This run uses the ASAP7 PDK with modified .lib files. The gates' delay, capacitance and power values were changed, so the results differ from those of the original ASAP7. The other PDK files (.lef, .gds, wire RC) are unchanged.

<file path="src/rtl/shift_op_sequencer_if.sv">
// rtl/shift_op_sequencer_if.sv - command, response and register-side bundle for the shift op sequencer
interface shift_op_sequencer_if #(
  parameter int W  = 10,
  parameter int CW = 4
);
  logic          cmd_valid;
  logic          cmd_ready;
  logic [2:0]    cmd_op;
  logic [CW-1:0] cmd_count;
  logic [W-1:0]  cmd_data;
  logic [2:0]    sel;
  logic [W-1:0]  par_out;
  logic [W-1:0]  reg_q;
  logic          rsp_valid;
  logic          rsp_ready;
  logic [W-1:0]  rsp_data;
  logic          busy;

  modport slave (
    input  cmd_valid, cmd_op, cmd_count, cmd_data, reg_q, rsp_ready,
    output cmd_ready, sel, par_out, rsp_valid, rsp_data, busy
  );

  modport master (
    output cmd_valid, cmd_op, cmd_count, cmd_data, reg_q, rsp_ready,
    input  cmd_ready, sel, par_out, rsp_valid, rsp_data, busy
  );
endinterface

</file>
<file path="src/rtl/shift_op_sequencer.sv">
// rtl/shift_op_sequencer.sv - turns op commands into exact sel cycle bursts for a multi-op shift register
module shift_op_sequencer #(
  parameter int W  = 10,
  parameter int CW = 4
) (
  input logic                 clk,
  input logic                 rst,
  shift_op_sequencer_if.slave bus
);

  localparam logic [2:0] OP_HOLD  = 3'b000;
  localparam logic [2:0] OP_SHR   = 3'b001;
  localparam logic [2:0] OP_SHL   = 3'b010;
  localparam logic [2:0] OP_ROR   = 3'b011;
  localparam logic [2:0] OP_ROL   = 3'b100;
  localparam logic [2:0] OP_LOAD  = 3'b101;
  localparam logic [2:0] OP_CLEAR = 3'b110;

  typedef enum logic [1:0] {
    S_IDLE   = 2'd0,
    S_EXEC   = 2'd1,
    S_SETTLE = 2'd2,
    S_RESP   = 2'd3
  } state_t;

  state_t        state_q, state_d;
  logic [CW-1:0] cnt_q, cnt_d;
  logic [2:0]    op_q, op_d;
  logic [W-1:0]  data_q, data_d;
  logic          rsp_valid_q, rsp_valid_d;
  logic [W-1:0]  rsp_data_q, rsp_data_d;

  logic [2:0]    sel_c;
  logic [W-1:0]  par_c;
  logic          cmd_ready_c;

  always_ff @(posedge clk or posedge rst) begin
    if (rst) begin
      state_q     <= S_IDLE;
      cnt_q       <= '0;
      op_q        <= OP_HOLD;
      data_q      <= '0;
      rsp_valid_q <= 1'b0;
      rsp_data_q  <= '0;
    end else begin
      state_q     <= state_d;
      cnt_q       <= cnt_d;
      op_q        <= op_d;
      data_q      <= data_d;
      rsp_valid_q <= rsp_valid_d;
      rsp_data_q  <= rsp_data_d;
    end
  end

  always_comb begin
    state_d     = state_q;
    cnt_d       = cnt_q;
    op_d        = op_q;
    data_d      = data_q;
    rsp_valid_d = rsp_valid_q;
    rsp_data_d  = rsp_data_q;
    sel_c       = OP_HOLD;
    par_c       = '0;
    cmd_ready_c = 1'b0;

    unique case (state_q)
      S_IDLE: begin
        cmd_ready_c = 1'b1;
        if (bus.cmd_valid) begin
          op_d   = bus.cmd_op;
          data_d = bus.cmd_data;
          case (bus.cmd_op)
            OP_SHR, OP_SHL, OP_ROR, OP_ROL: begin
              // A zero count is a pure read-back: skip straight to capture.
              if (bus.cmd_count != '0) begin
                cnt_d   = bus.cmd_count;
                state_d = S_EXEC;
              end else begin
                cnt_d   = '0;
                state_d = S_SETTLE;
              end
            end
            OP_LOAD, OP_CLEAR: begin
              cnt_d   = CW'(1);
              state_d = S_EXEC;
            end
            default: begin
              cnt_d   = '0;
              state_d = S_SETTLE;
            end
          endcase
        end
      end

      S_EXEC: begin
        sel_c = op_q;
        if (op_q == OP_LOAD) begin
          par_c = data_q;
        end
        cnt_d = cnt_q - CW'(1);
        // <=1 rather than ==1 so a corrupted zero counter cannot run away.
        if (cnt_q <= CW'(1)) begin
          state_d = S_SETTLE;
        end
      end

      S_SETTLE: begin
        rsp_data_d  = bus.reg_q;
        rsp_valid_d = 1'b1;
        state_d     = S_RESP;
      end

      S_RESP: begin
        if (bus.rsp_ready) begin
          rsp_valid_d = 1'b0;
          state_d     = S_IDLE;
        end
      end

      default: begin
        state_d = S_IDLE;
      end
    endcase
  end

  assign bus.sel       = sel_c;
  assign bus.par_out   = par_c;
  assign bus.cmd_ready = cmd_ready_c;
  assign bus.rsp_valid = rsp_valid_q;
  assign bus.rsp_data  = rsp_data_q;
  assign bus.busy      = (state_q != S_IDLE);

endmodule

</file>
<file path="src/flat_wrapper.sv">
// flat-port wrapper written by rule: the top's interface ports become plain ports
module shift_op_sequencer_flat 
#(
  parameter int W  = 10,
  parameter int CW = 4
)
  (clk, rst, bus_cmd_valid, bus_cmd_op, bus_cmd_count, bus_cmd_data, bus_reg_q, bus_rsp_ready, bus_cmd_ready, bus_sel, bus_par_out, bus_rsp_valid, bus_rsp_data, bus_busy);
  shift_op_sequencer_if #(.W(W), .CW(CW)) bus_i ();
  input logic clk;
  input logic rst;
  input wire logic [$bits(bus_i.cmd_valid)-1:0] bus_cmd_valid;
  input wire logic [$bits(bus_i.cmd_op)-1:0] bus_cmd_op;
  input wire logic [$bits(bus_i.cmd_count)-1:0] bus_cmd_count;
  input wire logic [$bits(bus_i.cmd_data)-1:0] bus_cmd_data;
  input wire logic [$bits(bus_i.reg_q)-1:0] bus_reg_q;
  input wire logic [$bits(bus_i.rsp_ready)-1:0] bus_rsp_ready;
  output wire logic [$bits(bus_i.cmd_ready)-1:0] bus_cmd_ready;
  output wire logic [$bits(bus_i.sel)-1:0] bus_sel;
  output wire logic [$bits(bus_i.par_out)-1:0] bus_par_out;
  output wire logic [$bits(bus_i.rsp_valid)-1:0] bus_rsp_valid;
  output wire logic [$bits(bus_i.rsp_data)-1:0] bus_rsp_data;
  output wire logic [$bits(bus_i.busy)-1:0] bus_busy;
  assign bus_i.cmd_valid = bus_cmd_valid;
  assign bus_i.cmd_op = bus_cmd_op;
  assign bus_i.cmd_count = bus_cmd_count;
  assign bus_i.cmd_data = bus_cmd_data;
  assign bus_i.reg_q = bus_reg_q;
  assign bus_i.rsp_ready = bus_rsp_ready;
  assign bus_cmd_ready = bus_i.cmd_ready;
  assign bus_sel = bus_i.sel;
  assign bus_par_out = bus_i.par_out;
  assign bus_rsp_valid = bus_i.rsp_valid;
  assign bus_rsp_data = bus_i.rsp_data;
  assign bus_busy = bus_i.busy;
  shift_op_sequencer #(.W(W), .CW(CW)) u_core (.clk(clk), .rst(rst), .bus(bus_i));
endmodule
</file>
<file path="config.mk">
export PLATFORM = asap7
export DESIGN_NAME = shift_op_sequencer_flat
export DESIGN_NICKNAME = d
export VERILOG_FILES = /design/src/rtl/shift_op_sequencer_if.sv /design/src/rtl/shift_op_sequencer.sv /design/src/flat_wrapper.sv
export SDC_FILE = /design/constraint.sdc
export NUM_CORES = 1
export LEC_CHECK = 0
export ABC_AREA = 0
export BC_NLDM_LIB_FILES = /design/modified/asap7sc7p5t_AO_RVT_FF_nldm_211120.lib /design/modified/asap7sc7p5t_INVBUF_RVT_FF_nldm_220122.lib /design/modified/asap7sc7p5t_OA_RVT_FF_nldm_211120.lib /design/modified/asap7sc7p5t_SIMPLE_RVT_FF_nldm_211120.lib /design/modified/asap7sc7p5t_SEQ_RVT_FF_nldm_220123.lib
export BUFFER_PORTS_ARGS = -buffer_cell BUFx2_ASAP7_75t_R
export CORE_MARGIN = 1.5
export CORE_UTILIZATION = 58
export CORNER = BC
export CTS_BUF_LIST = BUFx4_ASAP7_75t_R
export DETAILED_ROUTE_END_ITERATION = 16
export PLACE_DENSITY = 0.89
export SKIP_CTS_REPAIR_TIMING = 1
export SYNTH_ARGS = -nofsm -noshare
export SYNTH_HDL_FRONTEND = slang
export SYNTH_SLANG_ARGS = --single-unit
</file>
<file path="constraint.sdc">
# times in ps, capacitances in fF
create_clock -name clk -period 370 [get_ports clk]
set_input_delay 18.5 -clock clk [delete_from_list [all_inputs] [get_ports clk]]
set_output_delay 18.5 -clock clk [all_outputs]
set_load 1 [all_outputs]
</file>
<file path="asap7_excerpts/config.mk">
# From asap7/config.mk (excerpt)
# A value set with ?= is a default, which the design's own settings replace.
export DONT_USE_CELLS          = *x1p*_ASAP7* *xp*_ASAP7*
export DONT_USE_CELLS          += SDF* ICG*
export MIN_ROUTING_LAYER       ?= M2
export MIN_CLK_ROUTING_LAYER   ?= M4
export MAX_ROUTING_LAYER       ?= M7
</file>
<file path="asap7_excerpts/tech.lef">
# From asap7/lef/asap7_tech_1x_201209.lef (excerpt)
LAYER M2
  TYPE ROUTING ;
  DIRECTION HORIZONTAL ;
  WIDTH 0.018 ;
  PITCH 0.045 0.036 ;
END M2
LAYER M3
  TYPE ROUTING ;
  DIRECTION VERTICAL ;
  PITCH 0.036 ;
  WIDTH 0.018 ;
END M3
LAYER M4
  TYPE ROUTING ;
  DIRECTION HORIZONTAL ;
  PITCH 0.048 ;
  WIDTH 0.024 ;
END M4
LAYER M5
  TYPE ROUTING ;
  DIRECTION VERTICAL ;
  PITCH 0.048 ;
  WIDTH 0.024 ;
END M5
LAYER M6
  TYPE ROUTING ;
  DIRECTION HORIZONTAL ;
  PITCH 0.064 ;
  WIDTH 0.032 ;
END M6
LAYER M7
  TYPE ROUTING ;
  DIRECTION VERTICAL ;
  PITCH 0.064 ;
  WIDTH 0.032 ;
  TYPE ROUTING ;
  DIRECTION VERTICAL ;
END M7
# From asap7/lef/asap7sc7p5t_28_R_1x_220121a.lef (excerpt)
SITE asap7sc7p5t
  CLASS CORE ;
  SIZE 0.054 BY 0.270 ;
END asap7sc7p5t
</file>
<file path="asap7_excerpts/setRC.tcl">
# From asap7/setRC.tcl (excerpt)
# Resistance in kohm and capacitance in fF, per um of wire. Final timing uses extracted values instead.
set_layer_rc -layer M2 -resistance 4.62311E-02 -capacitance 1.84542E-01
set_layer_rc -layer M3 -resistance 3.63251E-02 -capacitance 1.53955E-01
set_layer_rc -layer M4 -resistance 2.03083E-02 -capacitance 1.89434E-01
set_layer_rc -layer M5 -resistance 1.93005E-02 -capacitance 1.71593E-01
set_layer_rc -layer M6 -resistance 1.18619E-02 -capacitance 1.76146E-01
set_layer_rc -layer M7 -resistance 1.25311E-02 -capacitance 1.47030E-01
set_wire_rc -signal -resistance 3.23151E-02 -capacitance 1.73323E-01
set_wire_rc -clock -resistance 5.13971E-02 -capacitance 1.44549E-01
</file>
<file path="asap7_excerpts/modified/cells.lib">
/* modified .lib: these are not the original PDK's values */
/* Excerpt of the modified library that the flow read. It holds, for a selection of cell families,
   the type with the most total area after synthesis. Some cells of the worst setup path after
   synthesis are included. Some of that path's arcs have their delay table, with only the index
   points near the path's slews and loads. The other tables are samples, cut to their first index
   points. Units and nominal conditions, the same in each file, are given once. Everything else is
   left out. */
/* /design/modified/asap7sc7p5t_AO_RVT_FF_nldm_211120.lib (modified) */
library (asap7sc7p5t_AO_RVT_FF_nldm_211120) {
  delay_model : table_lookup;
  capacitive_load_unit (1,ff);
  leakage_power_unit : "1pW";
  time_unit : "1ps";
  voltage_unit : "1V";
  input_threshold_pct_fall : 50;
  input_threshold_pct_rise : 50;
  nom_voltage : 0.77;
  output_threshold_pct_fall : 50;
  output_threshold_pct_rise : 50;
  slew_lower_threshold_pct_fall : 10;
  slew_lower_threshold_pct_rise : 10;
  slew_upper_threshold_pct_fall : 90;
  slew_upper_threshold_pct_rise : 90;
  lu_table_template (delay_template_7x7_x1) {
    variable_1 : input_net_transition;
    variable_2 : total_output_net_capacitance;
  }
  cell (AO21x1_ASAP7_75t_R) {
    area : 0.08748;
    leakage_power () {
      value : 81.1949;
    }
    pin (Y) {
      direction : output;
      function : "(A1 * A2) + (B)";
      timing () {
        related_pin : "A1";
        timing_sense : positive_unate;
        timing_type : combinational;
        cell_rise (delay_template_7x7_x1) {
          index_1 ("5, 10");
          index_2 ("0.72, 1.44, 2.88");
          values ( \
            "12.5516, 14.8671, 19.0145", \
            "13.4453, 15.7646, 19.9065" \
          );
        }
      }
    }
    pin (A1) {
      direction : input;
      capacitance : 0.682009;
    }
    pin (A2) {
      direction : input;
      capacitance : 0.69759;
    }
    pin (B) {
      direction : input;
      capacitance : 0.697909;
    }
  }
}
/* /design/modified/asap7sc7p5t_INVBUF_RVT_FF_nldm_220122.lib (modified) */
library (asap7sc7p5t_INVBUF_RVT_FF_nldm_211120) {
  lu_table_template (delay_template_7x7_x1) {
    variable_1 : input_net_transition;
    variable_2 : total_output_net_capacitance;
  }
  cell (BUFx6f_ASAP7_75t_R) {
    area : 0.1458;
    leakage_power () {
      value : 164.386;
    }
    pin (Y) {
      direction : output;
      function : "A";
      timing () {
        related_pin : "A";
        timing_sense : positive_unate;
        timing_type : combinational;
        cell_fall (delay_template_7x7_x1) {
          index_1 ("20, 40");
          index_2 ("2.88, 5.76, 11.52");
          values ( \
            "10.8508, 11.9359, 13.7247", \
            "13.7641, 14.9094, 16.7812" \
          );
        }
      }
    }
    pin (A) {
      direction : input;
      capacitance : 1.67978;
    }
  }
  cell (INVx1_ASAP7_75t_R) {
    area : 0.04374;
    leakage_power () {
      value : 20.222;
    }
    pin (Y) {
      direction : output;
      function : "!A";
    }
    pin (A) {
      direction : input;
      capacitance : 0.738413;
    }
  }
  cell (INVx4_ASAP7_75t_R) {
    area : 0.08748;
    pin (Y) {
      direction : output;
      function : "!A";
      timing () {
        related_pin : "A";
        timing_sense : negative_unate;
        timing_type : combinational;
        cell_rise (delay_template_7x7_x1) {
          index_1 ("5, 10");
          index_2 ("2.88, 5.76, 11.52, 23.04");
          values ( \
            "4.47044, 6.23684, 9.74331, 16.6531", \
            "5.73574, 7.79583, 11.3242, 18.2435" \
          );
        }
      }
    }
    pin (A) {
      direction : input;
      capacitance : 2.80076;
    }
  }
}
/* /design/modified/asap7sc7p5t_OA_RVT_FF_nldm_211120.lib (modified) */
library (asap7sc7p5t_OA_RVT_FF_nldm_211120) {
  lu_table_template (delay_template_7x7_x1) {
    variable_1 : input_net_transition;
    variable_2 : total_output_net_capacitance;
  }
  power_lut_template (power_template_7x7_x1) {
    variable_1 : input_transition_time;
    variable_2 : total_output_net_capacitance;
  }
  cell (OA211x2_ASAP7_75t_R) {
    area : 0.11664;
    pin (Y) {
      direction : output;
      function : "(A1 * B * C) + (A2 * B * C)";
      timing () {
        related_pin : "A1";
        timing_sense : positive_unate;
        timing_type : combinational;
        cell_rise (delay_template_7x7_x1) {
          index_1 ("10, 20");
          index_2 ("1.44, 2.88");
          values ( \
            "24.1033, 27.3383", \
            "27.274, 30.5876" \
          );
        }
      }
    }
    pin (A1) {
      direction : input;
      capacitance : 0.692692;
    }
    pin (A2) {
      direction : input;
      capacitance : 0.730136;
    }
    pin (B) {
      direction : input;
      capacitance : 0.559382;
    }
    pin (C) {
      direction : input;
      capacitance : 0.572494;
    }
  }
  cell (OA21x2_ASAP7_75t_R) {
    area : 0.10206;
    leakage_power () {
      value : 134.968;
    }
    pin (Y) {
      direction : output;
      function : "(A1 * B) + (A2 * B)";
      internal_power () {
        related_pin : "B";
        when : "(!A1 * A2)";
        rise_power (power_template_7x7_x1) {
          index_1 ("5, 10, 20");
          index_2 ("1.44, 2.88");
          values ( \
            "0.369237, 0.386324", \
            "0.359204, 0.375157", \
            "0.351116, 0.362532" \
          );
        }
      }
    }
    pin (A1) {
      direction : input;
      capacitance : 0.791497;
    }
    pin (A2) {
      direction : input;
      capacitance : 0.830067;
    }
    pin (B) {
      direction : input;
      capacitance : 0.814491;
    }
  }
}
/* /design/modified/asap7sc7p5t_SIMPLE_RVT_FF_nldm_211120.lib (modified) */
library (asap7sc7p5t_SIMPLE_RVT_FF_nldm_250407) {
  lu_table_template (delay_template_7x7) {
    variable_1 : input_net_transition;
    variable_2 : total_output_net_capacitance;
  }
  power_lut_template (power_template_7x7) {
    variable_1 : input_transition_time;
    variable_2 : total_output_net_capacitance;
  }
  cell (AND3x1_ASAP7_75t_R) {
    area : 0.08748;
    cell_leakage_power : 70.2857;
    leakage_power () {
      value : 70.2857;
    }
    pin (Y) {
      direction : output;
      function : "(A * B * C)";
      timing () {
        related_pin : "C";
        timing_sense : positive_unate;
        timing_type : combinational;
        cell_rise (delay_template_7x7) {
          index_1 ("10, 20");
          index_2 ("0.72, 1.44, 2.88, 5.76");
          values ( \
            "21.0087, 24.0771, 29.3335, 38.7636", \
            "22.4231, 25.5017, 30.7723, 40.2198" \
          );
        }
      }
    }
    pin (A) {
      direction : input;
      capacitance : 0.607589;
    }
    pin (B) {
      direction : input;
      capacitance : 0.569576;
    }
    pin (C) {
      direction : input;
      capacitance : 0.600238;
    }
  }
  cell (NAND2x1_ASAP7_75t_R) {
    area : 0.08748;
    cell_leakage_power : 59.1485;
    leakage_power () {
      value : 59.1485;
    }
    pin (Y) {
      direction : output;
      function : "(!A) + (!B)";
      timing () {
        related_pin : "A";
        timing_sense : negative_unate;
        timing_type : combinational;
        cell_rise (delay_template_7x7) {
          index_1 ("5, 10, 20");
          index_2 ("0.72, 1.44");
          values ( \
            "6.51415, 8.19605", \
            "7.89094, 9.58289", \
            "10.3272, 12.3404" \
          );
        }
      }
      internal_power () {
        related_pin : "B";
        rise_power (power_template_7x7) {
          index_1 ("5, 10, 20");
          index_2 ("0.72, 1.44");
          values ( \
            "0.492085, 0.538008", \
            "0.44881, 0.488653", \
            "0.433512, 0.457347" \
          );
        }
      }
    }
    pin (A) {
      direction : input;
      capacitance : 1.19767;
    }
    pin (B) {
      direction : input;
      capacitance : 1.19941;
    }
  }
  cell (NOR2x1_ASAP7_75t_R) {
    area : 0.08748;
    cell_leakage_power : 25.6888;
    leakage_power () {
      value : 25.6888;
    }
    pin (Y) {
      direction : output;
      function : "(!A * !B)";
      timing () {
        related_pin : "A";
        timing_sense : negative_unate;
        timing_type : combinational;
        cell_rise (delay_template_7x7) {
          index_1 ("5, 10, 20");
          index_2 ("0.72, 1.44");
          values ( \
            "5.83477, 7.45926", \
            "6.88282, 8.55916", \
            "8.23304, 10.2317" \
          );
        }
      }
    }
    pin (A) {
      direction : input;
      capacitance : 1.26375;
    }
    pin (B) {
      direction : input;
      capacitance : 1.28086;
    }
  }
  cell (OR4x1_ASAP7_75t_R) {
    area : 0.10206;
    cell_leakage_power : 63.5098;
    leakage_power () {
      value : 63.5098;
    }
    pin (Y) {
      direction : output;
      function : "(A) + (B) + (C) + (D)";
      timing () {
        related_pin : "A";
        timing_sense : positive_unate;
        timing_type : combinational;
        cell_rise (delay_template_7x7) {
          index_1 ("5, 10");
          index_2 ("0.72, 1.44, 2.88");
          values ( \
            "9.26357, 11.1763, 14.7633", \
            "10.5872, 12.5022, 16.0997" \
          );
        }
      }
    }
    pin (A) {
      direction : input;
      capacitance : 0.893425;
    }
    pin (B) {
      direction : input;
      capacitance : 0.834557;
    }
    pin (C) {
      direction : input;
      capacitance : 0.832774;
    }
    pin (D) {
      direction : input;
      capacitance : 0.857402;
    }
  }
  cell (TIEHIx1_ASAP7_75t_R) {
    area : 0.04374;
    cell_leakage_power : 0.492962;
    leakage_power () {
      value : 0.492962;
    }
    pin (H) {
      direction : output;
      function : "1";
    }
  }
  cell (XOR2x2_ASAP7_75t_R) {
    area : 0.16038;
    cell_leakage_power : 129.33;
    leakage_power () {
      value : 129.33;
    }
    pin (Y) {
      direction : output;
      function : "(A * !B) + (!A * B)";
      timing () {
        related_pin : "A";
        timing_sense : non_unate;
        timing_type : combinational;
        cell_rise (delay_template_7x7) {
          index_1 ("5, 10, 20");
          index_2 ("1.44, 2.88");
          values ( \
            "15.0214, 16.7025", \
            "15.9756, 17.6594", \
            "17.635, 19.3203" \
          );
        }
      }
    }
    pin (A) {
      direction : input;
      capacitance : 1.41407;
    }
    pin (B) {
      direction : input;
      capacitance : 1.53607;
    }
  }
}
/* /design/modified/asap7sc7p5t_SEQ_RVT_FF_nldm_220123.lib (modified) */
library (asap7sc7p5t_SEQ_RVT_FF_nldm_220123) {
  lu_table_template (delay_template_7x7) {
    variable_1 : input_net_transition;
    variable_2 : total_output_net_capacitance;
  }
  power_lut_template (passive_power_template_7x1) {
    variable_1 : input_transition_time;
  }
  cell (DFFASRHQNx1_ASAP7_75t_R) {
    area : 0.37908;
    leakage_power () {
      value : 123.936;
    }
    pin (QN) {
      direction : output;
      function : "IQN";
      timing () {
        related_pin : "CLK";
        timing_sense : non_unate;
        timing_type : rising_edge;
        cell_fall (delay_template_7x7) {
          index_1 ("5, 10");
          index_2 ("1.44, 2.88");
          values ( \
            "41.6539, 48.1593", \
            "43.2372, 49.7433" \
          );
        }
      }
    }
    pin (CLK) {
      direction : input;
      capacitance : 0.4629;
      internal_power () {
        when : "(!D * !RESETN * !SETN * !QN)";
        rise_power (passive_power_template_7x1) {
          index_1 ("5, 10");
          values ( \
            "0.357915, 0.352736" \
          );
        }
      }
    }
    pin (D) {
      direction : input;
      capacitance : 0.573555;
    }
    pin (RESETN) {
      direction : input;
      capacitance : 0.738676;
    }
    pin (SETN) {
      direction : input;
      capacitance : 1.0713;
    }
    ff (IQN,IQNN) {
      clear : "!SETN";
      clocked_on : "CLK";
      next_state : "!D";
      preset : "!RESETN";
    }
  }
}
</file>
Results with the modified .lib:
* Use of the excerpt's cells after synthesis
** Cells by type
- DFFASRHQNx1 :: number 30, area of all instances 11.372 µm²
- OA21x2 :: number 25, area of all instances 2.552 µm²
- NAND2x1 :: number 19, area of all instances 1.662 µm²
- AO21x1 :: number 18, area of all instances 1.575 µm²
- NOR2x1 :: number 13, area of all instances 1.137 µm²
- INVx1 :: number 16, area of all instances 0.700 µm²
- OA211x2 :: number 5, area of all instances 0.583 µm²
- AND3x1 :: number 6, area of all instances 0.525 µm²
- BUFx6f :: number 3, area of all instances 0.437 µm²
- XOR2x2 :: number 2, area of all instances 0.321 µm²
- OR4x1 :: number 2, area of all instances 0.204 µm²
- INVx4 :: number 1, area of all instances 0.087 µm²
- TIEHIx1 :: number 1, area of all instances 0.044 µm²
- other types (12) :: number 19, area of all instances 2.158 µm²
- total :: number 160, area of all instances 23.357 µm²

* Worst setup path after synthesis, arc by arc
Ideal clock, no wire load.
** Start of the path
- Kind :: flip-flop to flip-flop
- Clock arrival at the launching flip-flop :: 0.0 ps
** Arcs
- DFFASRHQNx1 :: arc CLK->QN, transitions rise->fall, input transition 0.0 ps, load 1.68 fF, arc delay 41.1 ps
- BUFx6f :: arc A->Y, transitions fall->fall, input transition 20.9 ps, load 9.14 fF, arc delay 13.1 ps
- INVx4 :: arc A->Y, transitions fall->rise, input transition 7.6 ps, load 9.06 fF, arc delay 9.1 ps
- AND3x1 :: arc C->Y, transitions rise->rise, input transition 14.0 ps, load 1.88 fF, arc delay 26.3 ps
- AND3x1 :: arc C->Y, transitions rise->rise, input transition 19.3 ps, load 0.69 fF, arc delay 22.2 ps
- OA211x2 :: arc A1->Y, transitions rise->rise, input transition 11.2 ps, load 0.57 fF, arc delay 22.5 ps
** End of the path
- Arrival :: 134.3 ps
- Data required time :: 354.7 ps
- Slack :: 220.4 ps

Results with the modified .lib:
==> flow_summary.yaml <==
run_status:
  run_status: "finished, final reports clean"
final_layout:
  stdcell_area_um2: 29.8
  antenna_cells: 0
  num-fill-cells: 221
  final_nets: 274
  area_growth_pct: 27.7
  drive_gt1_frac: 0.422
  fin_cells: 290
clocking:
  insertion_delay_ps: 26
  clockBufferDepth: 2
  cts_sinks: 30
  ctsHtreeMaxLevel: 2
  clkTransAtPathRegs_ps: 11
  tritoncts: "built"
  root_buffer: "BUFx4"
  cts_buffers: 5
critical_path:
  crit_slowest_cell: "DFFASRHQNx1"
  cp_slowest_stage_delay_ps: 89
  path_max_fanout: 16
  path_cells: "INVx4 > NAND2x1 > OR4x1 > NOR2x1 > BUFx2"
  critPathCaptureType: "output port"
  worst_ep_arrival_time_ps: 246
  cp_data_required_time_ps: 352
  crit_type: "reg2out"
  crit_path_start_kind: "flop"
timing:
  fin_crit_sh: 0.715
  fin_crit_ps: 264
  drv_slew: 0
  fmax_ghz: 3.78
  tns_ps: 0
  worstMarginPinSlew_ps: 152
  rsz0062_at_grt: "false"
  relSlewSlack: 0.525
  hold_viol_final: 0
  skew_ps: 1.21
  setup_viol: 0
synth:
  yosysMostFrequentCell: "DFFASRHQNx1"
  synthTopCellsByArea: "DFFASRHQNx1 49%, OA21x2 11%, NAND2x1 7.1%, AO21x1 6.7%, NOR2x1 4.9%"
  yosys.area_share.simple: 0.176
  synth_xor_xnor_area_share: 0.0206
  synthArstFlopShare: 1.00
  synth_cell_types: 25
  synth_comb_area_leader: "compound AO/OA/AOI/OAI gates"
  synth_top_area_cell: "DFFASRHQNx1"
  synth_compound_area_frac: 0.238
  synth-seq-cells: 30
  avgSynthCellArea_um2: 0.146
  synth_seq_area_share: 0.487
  syn_inst: 160
  netlist_area_um2: 23.4
  synth_top_area_frac: 0.487
  yosysWarnings: 1
  synthTopCellsByCount: "30 x DFFASRHQNx1, 25 x OA21x2, 19 x NAND2x1"
  ys.flop_type: "DFFASRHQNx1"
  synthAdderAreaFrac: 0
placement:
  hpwl_um: 375
  placed_area_um2: 29.1
  globalplace.congestion: 0.520
  place_inst: 282
  port_buffers: 56
route:
  num_vias: 1763
  dr.pass1.iters: 2
  routed_wl_um: 467
  drt-initial-drc-count: 38
  wl_per_cell_um: 1.61
  post_drt_via_cell_ratio: 6.08
  drc_errors: 0
  ant_nets: 0
pwr:
  power_w: 0.000881
  ir_worst_vdd_mv: 8.90
  power_leakage_nw: 10.9
  p_per_area_nw_per_um2: 29500
floorplan:
  row_count: 23
  core_um2: 39.2
  fp.dieArea_um2: 87.3
  ios: 57
  start_util: 0.595
  die_h_um: 9.35
  die_w_um: 9.35
grt:
  grt_pass1_wl_um: 741
  grt_max_degree: 31
  grt_util_all_layers: 0.0659
  grt_pass1_vias: 1579
  grt_remaining_overflow: 0
min_path:
  hold_class: "in2reg"
flow_run:
  drv_cap: 0
-- cells by family (layout without fill, tap and decap cells) --
kind of cell / Yosys count / count (layout)
AO/OA/AOI/OAI: 54 / 54
AND/OR/NAND/NOR: 45 / 45
flip-flops: 30 / 30
buffers and inverters: 27 / 82
XOR/XNOR: 3 / 3
other: 1 / 30
-- metal layers --
metal	GRT usage	up-vias	routed length (µm)
M7	0	-	0
M6	0	0	0
M5	0.0227	0	21
M4	0.0340	30	53
M3	0.126	116	215
M2	0.141	955	177
M1	-	662	-
-- state kept, by name (all words and copies together), names as in the netlist --
signal and count:
u_core.bus.rsp_data 10, u_core.data_q 10, u_core.cnt_q 4, u_core.op_q 3, u_core.state_q 2, u_core.bus.rsp_valid 1
-- where the power goes --
group / internal [W] / switching (W) / leakage (nW)
Clock: 0.0000623 / 0.0000426 / 0.300
Combinational: 0.000307 / 0.000166 / 8.25
Sequential: 0.000235 / 0.0000673 / 2.39
-- layout by cell type, fill, tap and decap left out --
cell type,count
NOR2x1,13
OA211x2,5
OR2x2,1
AO21x1,18
AOI21x1,3
NAND2x1,19
NAND2x2,2
INVx1,17
OAI21x1,1
DFFASRHQNx1,30
INVx4,1
XNOR2x2,1
AO221x1,1
XOR2x2,2
AO211x2,1
TIEHIx1,30
INVx2,1
INVx5,1
OA21x2,25
OR4x1,2
BUFx2,56
BUFx4,5
OR5x1,1
AND2x2,1
AND3x1,6
INVx3,1
-- through the flow --
stage               utilization  setup slack (ps)  hold WS (ps)
floorplan                     -               220          23.9
global placement          0.743               139          33.3
detailed placement        0.743               137          33.4
CTS                       0.760               107          4.14
global route              0.760              98.3          3.65
finish                    0.760               106          3.92
-- layout make-up --
| class | count | area (µm²) | share of cell area |
|---|---|---|---|
| clock inverter | 3 | 0.175 | 0.00587 |
| sequential | 30 | 11.4 | 0.381 |
| timing repair buffer | 56 | 4.08 | 0.137 |
| tap | 46 | 1.34 | 0.0450 |
| multi-input combinational | 102 | 10.1 | 0.340 |
| tie | 30 | 1.31 | 0.0440 |
| inverter | 18 | 0.889 | 0.0298 |
| clock buffer | 5 | 0.510 | 0.0171 |
-- worst paths after layout --
path / to / slack (ps) / cells past startpoint / start
worst max-delay path: bus_par_out[8] / 106 / 5 / u_core.state_q[0]
min in group asynchronous: u_core.data_q[6] / 24 / 2 / rst
max in group asynchronous: u_core.op_q[0] / 323 / 2 / rst
worst max register to register: u_core.cnt_q[0] / 140 / 5 / u_core.state_q[0]
worst min-delay path: u_core.data_q[0] / 4 / 2 / bus_cmd_data[0]
worst min register to register: u_core.bus.rsp_valid / 48 / 2 / u_core.bus.rsp_valid
-- critical path: cells and delay by family, from the launching register on --
family,cells,cell delay [ps]
simple gates,3,90
flops,1,89
buf+inv,2,36
Note: power is estimated with default switching activity, not from simulation.
